## src/rtl/uart.vh

```
// Shared UART definitions used by the transmit and receive blocks.
`ifndef UART_VH
`define UART_VH
`define UART_DATA_LENGTH 8
`endif

```

## src/rtl/uart_rx_pkg.sv

```systemverilog
// Common types and helpers for the UART receiver.
`include "uart.vh"

package uart_rx_pkg;
  localparam int DATA_W = `UART_DATA_LENGTH;
  localparam int CNT_W  = 3;

  typedef logic [DATA_W-1:0] uart_byte_t;

  // True on the counter value of the last data bit of a frame.
  function automatic logic data_done(input logic [CNT_W-1:0] cnt);
    return cnt == CNT_W'(DATA_W - 1);
  endfunction
endpackage

```

## src/rtl/uart_rx_fifo.sv

```systemverilog
// Generic first-word-fall-through FIFO; a push into a full FIFO succeeds
// only when a pop happens in the same cycle. DEPTH must be a power of two.
module uart_rx_fifo #(
  parameter int WIDTH = 8,
  parameter int DEPTH = 4
) (
  input  logic             clk,
  input  logic             rst,
  input  logic             push,
  input  logic [WIDTH-1:0] wdata,
  input  logic             pop,
  output logic [WIDTH-1:0] rdata,
  output logic             full,
  output logic             empty
);
  localparam int AW = (DEPTH > 1) ? $clog2(DEPTH) : 1;
  localparam logic [AW-1:0] PTR_ONE = AW'(1);
  localparam logic [AW:0]   CNT_ONE = (AW + 1)'(1);

  logic [WIDTH-1:0] mem [DEPTH];
  logic [AW-1:0]    wr_ptr;
  logic [AW-1:0]    rd_ptr;
  logic [AW:0]      count;
  logic             push_ok;
  logic             pop_ok;

  assign full    = (count == (AW + 1)'(DEPTH));
  assign empty   = (count == '0);
  assign push_ok = push && (!full || pop);
  assign pop_ok  = pop && !empty;
  assign rdata   = empty ? '0 : mem[rd_ptr];

  always_ff @(posedge clk) begin
    if (rst) begin
      wr_ptr <= '0;
      rd_ptr <= '0;
      count  <= '0;
    end else begin
      if (push_ok) wr_ptr <= wr_ptr + PTR_ONE;
      if (pop_ok)  rd_ptr <= rd_ptr + PTR_ONE;
      case ({push_ok, pop_ok})
        2'b10:   count <= count + CNT_ONE;
        2'b01:   count <= count - CNT_ONE;
        default: count <= count;
      endcase
    end
  end

  always_ff @(posedge clk) begin
    if (push_ok) mem[wr_ptr] <= wdata;
  end
endmodule

```

## src/rtl/uart_rx.sv

```systemverilog
// UART receiver, one line bit per clock, with a FWFT receive buffer.
// Define UART_RX_FRAME_CHECK_EN to drop bytes with a bad stop bit.
`include "uart.vh"

module uart_rx
  import uart_rx_pkg::*;
#(
  parameter int FIFO_DEPTH = 4
) (
  input  logic                         clk_i,
  input  logic                         rst_i,
  input  logic                         rx_i,
  output logic [`UART_DATA_LENGTH-1:0] data_o,
  output logic                         data_o_v,
  input  logic                         data_i_rdy,
  output logic                         frame_err_o,
  output logic                         overrun_o
);
  localparam logic [1:0] ST_IDLE = 2'd0;
  localparam logic [1:0] ST_DATA = 2'd1;
  localparam logic [1:0] ST_STOP = 2'd2;

  logic [1:0]       state;
  logic [CNT_W-1:0] bit_cnt;
  uart_byte_t       shift;
  logic             stop_ok;
  logic             push;
  logic             pop;
  logic             full;
  logic             empty;
  logic             overrun_p1;

  always_ff @(posedge clk_i) begin
    if (rst_i) begin
      state   <= ST_IDLE;
      bit_cnt <= '0;
      shift   <= '0;
    end else begin
      case (state)
        ST_IDLE: begin
          if (!rx_i) begin
            state   <= ST_DATA;
            bit_cnt <= '0;
          end
        end
        ST_DATA: begin
          shift   <= {rx_i, shift[DATA_W-1:1]};
          bit_cnt <= bit_cnt + CNT_W'(1);
          if (data_done(bit_cnt)) state <= ST_STOP;
        end
        ST_STOP: state <= ST_IDLE;
        default: state <= ST_IDLE;
      endcase
    end
  end

`ifdef UART_RX_FRAME_CHECK_EN
  logic frame_err_p1;

  assign stop_ok = rx_i;

  always_ff @(posedge clk_i) begin
    if (rst_i) frame_err_p1 <= 1'b0;
    else       frame_err_p1 <= (state == ST_STOP) && !rx_i;
  end

  assign frame_err_o = frame_err_p1;
`else
  assign stop_ok     = 1'b1;
  assign frame_err_o = 1'b0;
`endif

  assign push = (state == ST_STOP) && stop_ok;
  assign pop  = data_o_v && data_i_rdy;

  // Stage p1: overrun flag registered the cycle after the dropped byte.
  always_ff @(posedge clk_i) begin
    if (rst_i) overrun_p1 <= 1'b0;
    else       overrun_p1 <= push && full && !pop;
  end

  assign overrun_o = overrun_p1;
  assign data_o_v  = !empty;

  uart_rx_fifo #(
    .WIDTH (DATA_W),
    .DEPTH (FIFO_DEPTH)
  ) u_fifo (
    .clk   (clk_i),
    .rst   (rst_i),
    .push  (push),
    .wdata (shift),
    .pop   (pop),
    .rdata (data_o),
    .full  (full),
    .empty (empty)
  );
endmodule

```

## config.mk

```make
export PLATFORM = ihp-sg13g2
export DESIGN_NAME = uart_rx
export DESIGN_NICKNAME = d
export VERILOG_FILES = /design/src/rtl/uart_rx_pkg.sv /design/src/rtl/uart_rx_fifo.sv /design/src/rtl/uart_rx.sv
export VERILOG_INCLUDE_DIRS = /design/src /design/src/rtl
export SDC_FILE = /design/constraint.sdc
export NUM_CORES = 1
export LEC_CHECK = 0
export ABC_AREA = 1
export BUFFER_PORTS_ARGS = -buffer_cell sg13g2_buf_2
export CAP_MARGIN = 10
export CORE_ASPECT_RATIO = 1.1
export CORE_MARGIN = 20
export CORE_UTILIZATION = 33
export CTS_CLUSTER_DIAMETER = 30
export CTS_CLUSTER_SIZE = 4
export DETAILED_ROUTE_END_ITERATION = 8
export GPL_TIMING_DRIVEN = 0
export SETUP_SLACK_MARGIN = 0.02
export SYNTH_ARGS = -nofsm -noshare
export SYNTH_HDL_FRONTEND = slang
export SYNTH_HIERARCHICAL = 1
export SYNTH_SLANG_ARGS = --single-unit
```

## constraint.sdc

```tcl
create_clock -name clk_i -period 1.2 [get_ports clk_i]
set_input_delay 0.12 -clock clk_i [delete_from_list [all_inputs] [get_ports clk_i]]
set_output_delay 0.12 -clock clk_i [all_outputs]
set_load 0.01 [all_outputs]
```

==> reports/summary.log <==
INFO  run_status     status=finished, violations left
INFO  run_status     failed_checks=negative setup slack
INFO  clock_tree     ctsLongestPathBuffers=2
INFO  logic_synthesis netlist.area_leader.share=0.546
INFO  grt            grt_first_pass_wirelength=14300microns
INFO  routing        ant_nets=0
INFO  place          globalplace.congestion=0.488
INFO  worst_setup_path crit_end=u_fifo/mem[1][5]
INFO  sta            finalSetupViolCount=1
INFO  logic_synthesis netlist.top_cell.by_area=dfrbpq_1
INFO  floorplanning  die-width=157microns
INFO  power          power.sequential.fraction=0.718
INFO  routing        routed_wire_length_per_instance=22.1microns
INFO  grt            track_usage=0.0492
INFO  sta            hold-worst-slack=0.0248ns
INFO  logic_synthesis synth_commonest_cells=dfrbpq_1, o21ai_1, nand2_1, inv_1, a21oi_1
INFO  logic_synthesis yosysWarnings=4
INFO  logic_synthesis synth_area_per_cell=16.1squm
INFO  power          vdd_drop_max=8.94mV
INFO  routing        wl=9400microns
INFO  place          hpwlAfterDp=6450microns
INFO  grt            metal4_track_utilization_from_global_routing=0
INFO  sta            layout_setup_ws=-0.00353ns
INFO  clock_tree     cts_buffers=9
INFO  power          comb_power_share=0.095
INFO  final_layout   insertedDiodeCount=0
INFO  worst_setup_path cp.arrival=1.31ns
INFO  logic_synthesis postSynthCellCount=307
INFO  power          swShare=0.175
INFO  worst_setup_path critical_path.reg2reg.endpoint=u_fifo/mem[1][5]
INFO  grt            grt_use_metal2=0.118
INFO  logic_synthesis ys_top_cells_by_area=dfrbpq_1, o21ai_1, nand2_1, a21oi_1, inv_1
INFO  sta            drv_fanout=0
INFO  place          port_buffers=13
INFO  logic_synthesis synth.ff_latch_count=55
INFO  final_layout   final_net_count=430
INFO  routing        drtIter0Drc=110
INFO  clock_tree     cts_tree=built
INFO  grt            largest_net_degree_at_the_start_of_global_routing=9
INFO  sta            rsz0062_at_grt=true
INFO  logic_synthesis yosysMostFrequentCell=dfrbpq_1
INFO  clock_tree     clk_latency=0.24ns
INFO  final_layout   finalInstanceArea=0.00653sqmm
INFO  power          cellInternalPower=0.00294W
INFO  floorplanning  floorplan.die_area=0.0263sqmm
INFO  grt            gr_layer_usage_metal3=0.0821
INFO  sta            finalCritPeriodShare=1.00
INFO  worst_setup_path startpoint=u_fifo/count[2]
INFO  worst_hold_path worst_hold_class=primary input to flop
INFO  clock_tree     clk_pin_slew_worst_setup_hold_paths=0.05ns
INFO  routing        residual_drc=0
INFO  worst_setup_path crit_required=1.30ns
INFO  grt            gr-max-usage-layer=Metal2
INFO  clock_tree     total_clock_sinks=55
INFO  floorplanning  n_tap_cell=0
INFO  final_layout   drive_gt1_frac=0.231
INFO  power          pwr-share-clk=0.187
INFO  place          postPlaceCellArea=0.00554sqmm
INFO  worst_setup_path r2r_setup_slack=-0.004ns
INFO  sta            tightest_slew=0.192ns
INFO  grt            grt_antenna_before_repair=0
INFO  sta            maxSlewViolCount=0
INFO  routing        vias_per_cell=5.29
INFO  sta            hold_viol=0
INFO  logic_synthesis unique_masters_post_synth=23
INFO  floorplanning  die_y=168microns
INFO  worst_setup_path worstSetupStartpointType=flop
INFO  clock_tree     cts_hold_repair.buffers=0
INFO  grt            globalRoute.totalOverflow=0
INFO  logic_synthesis syn-cell-area=0.00494sqmm
INFO  sta            layout_skew=0.00354ns
INFO  worst_setup_path critPathCaptureType=flop
INFO  floorplanning  fp-row-count=33
INFO  routing        drt_pass_1_iters=4
INFO  worst_setup_path worstSetupPathType=flop to flop
INFO  sta            period_minus_slack=1.20ns
INFO  worst_setup_path regToRegStartpoint=u_fifo/count[2]
INFO  sta            slew_headroom=0.923
INFO  logic_synthesis synth_sequential_area_ratio=0.546
INFO  clock_tree     ctsHtreeMaxLevel=3
INFO  power          power_per_cell_area=545mW/mm^2
INFO  worst_setup_path critPathMaxFanout=8
INFO  floorplanning  coreArea=0.0145sqmm
INFO  logic_synthesis synth_flop_cell=dfrbpq_1
INFO  final_layout   syn2layout_area_growth=32.2%
INFO  grt            grt_pass1_vias=2325
INFO  run            maxCapViolCount=0
INFO  clock_tree     cts-root-buf=buf_4
INFO  floorplanning  floorplan.io_pins=15
INFO  power          switching_power=0.000623W
INFO  worst_setup_path worst_case_reg_to_reg_path_depth=13
INFO  routing        route.vias.total=2249
INFO  floorplanning  floorplan.initialDensity=0.341
INFO  power          p_leak=536nW
INFO  sta            maxClockFrequency=831MHz
routing by layer:
layer	vias to the layer above	routed length (microns)
Metal2	998	5080
Metal4	0	138
Metal3	35	4180
Metal1	1216	-
Metal5	-	0
worst min-delay path by stage:
stage,start,endpoint,cells after the start
6_report,rst_i,u_fifo/wr_ptr[1],2
5_1_grt,rst_i,u_fifo/wr_ptr[1],2
4_1_cts,rst_i,u_fifo/wr_ptr[1],2
3_5_place_dp,rst_i,u_fifo/wr_ptr[1],2
3_3_place_gp,u_fifo/mem[1][3],u_fifo/mem[1][3],2
2_1_floorplan,rst_i,bit_cnt[1],1
logic make-up after synthesis:
group | after synthesis | share of synthesized area
xor gates and xnor gates | 1 | 0.00294
buffers and inverters | 59 | 0.114
DFF | 55 | 0.546
other | 3 | 0.00441
and+or+nand+nor | 106 | 0.180
AOI/OAI and AO/OA | 83 | 0.153
critical path, cell delays in order (launching register included):
cell      delay [ns]
dfrbpq_2        0.21
inv_4           0.03
nand2_2         0.05
inv_4           0.03
nor2b_2         0.05
inv_1           0.04
nand3_1         0.06
nand2_2         0.08
inv_2           0.05
nand3_1         0.10
buf_8           0.12
buf_16          0.08
buf_16          0.07
o21ai_1         0.10
state kept, by name (all words and copies together), names as in the netlist, named ones only:
| register | flops |
|---|---|
| u_fifo/mem | 32 |
| shift | 8 |
| bit_cnt | 3 |
| u_fifo/count | 3 |
| state | 2 |
| u_fifo/rd_ptr | 2 |
| u_fifo/wr_ptr | 2 |
| overrun_o | 1 |
layout by cell type, fill, tap and decap left out, types with 16 or more instances in the layout:
cell type and n:
buf_8 16, dfrbpq_1 51, buf_2 19, nand2_2 18, buf_1 23, nand3_1 19, o21ai_1 52, tiehi 55
nand2_1 36, nand2b_1 16, inv_1 35, a21oi_1 26
power by group through the flow:
stage | Combinational (W) | Sequential, W | Clock [W]
2_1_floorplan | 0.000164 | 0.00259 | 0
3_3_place_gp | 0.000222 | 0.00259 | 0
3_5_place_dp | 0.000245 | 0.00259 | 0
4_1_cts | 0.000354 | 0.00256 | 0.000693
5_1_grt | 0.000369 | 0.00256 | 0.000761
6_report | 0.000337 | 0.00256 | 0.000666
per-stage QoR:
step | TNS [ns] | power (W) | utilization | setup WS, ns | cells
floorplan | 0 | 0.00275 | - | 0.0287 | 360
global placement | -4.55 | 0.00281 | 0.376 | -0.160 | 373
detailed placement | -17.76 | 0.00284 | 0.382 | -0.572 | 386
global route | -1.91 | 0.00369 | 0.450 | -0.0752 | 425
CTS | -0.716 | 0.00360 | 0.438 | -0.0509 | 419
finish | -0.00353 | 0.00356 | 0.450 | -0.00353 | 425
layout make-up:
cell class	instances	area, sq um
clock inverters	1	5.44
multi-input cells	190	1730
inverters	43	272
tie cells	56	406
plain buffers	15	394
repair buffers	56	882
flip-flops and latches	55	2700
clock buffers	9	131
fillers	870	7960
repair_timing:
action                                  CTS  global route
endpoints found under the setup margin   50            46
setup buffers                            24             7
pin swaps                                 7            12
gates resized for setup                  65            26
Power figures use the tool's default switching activity.
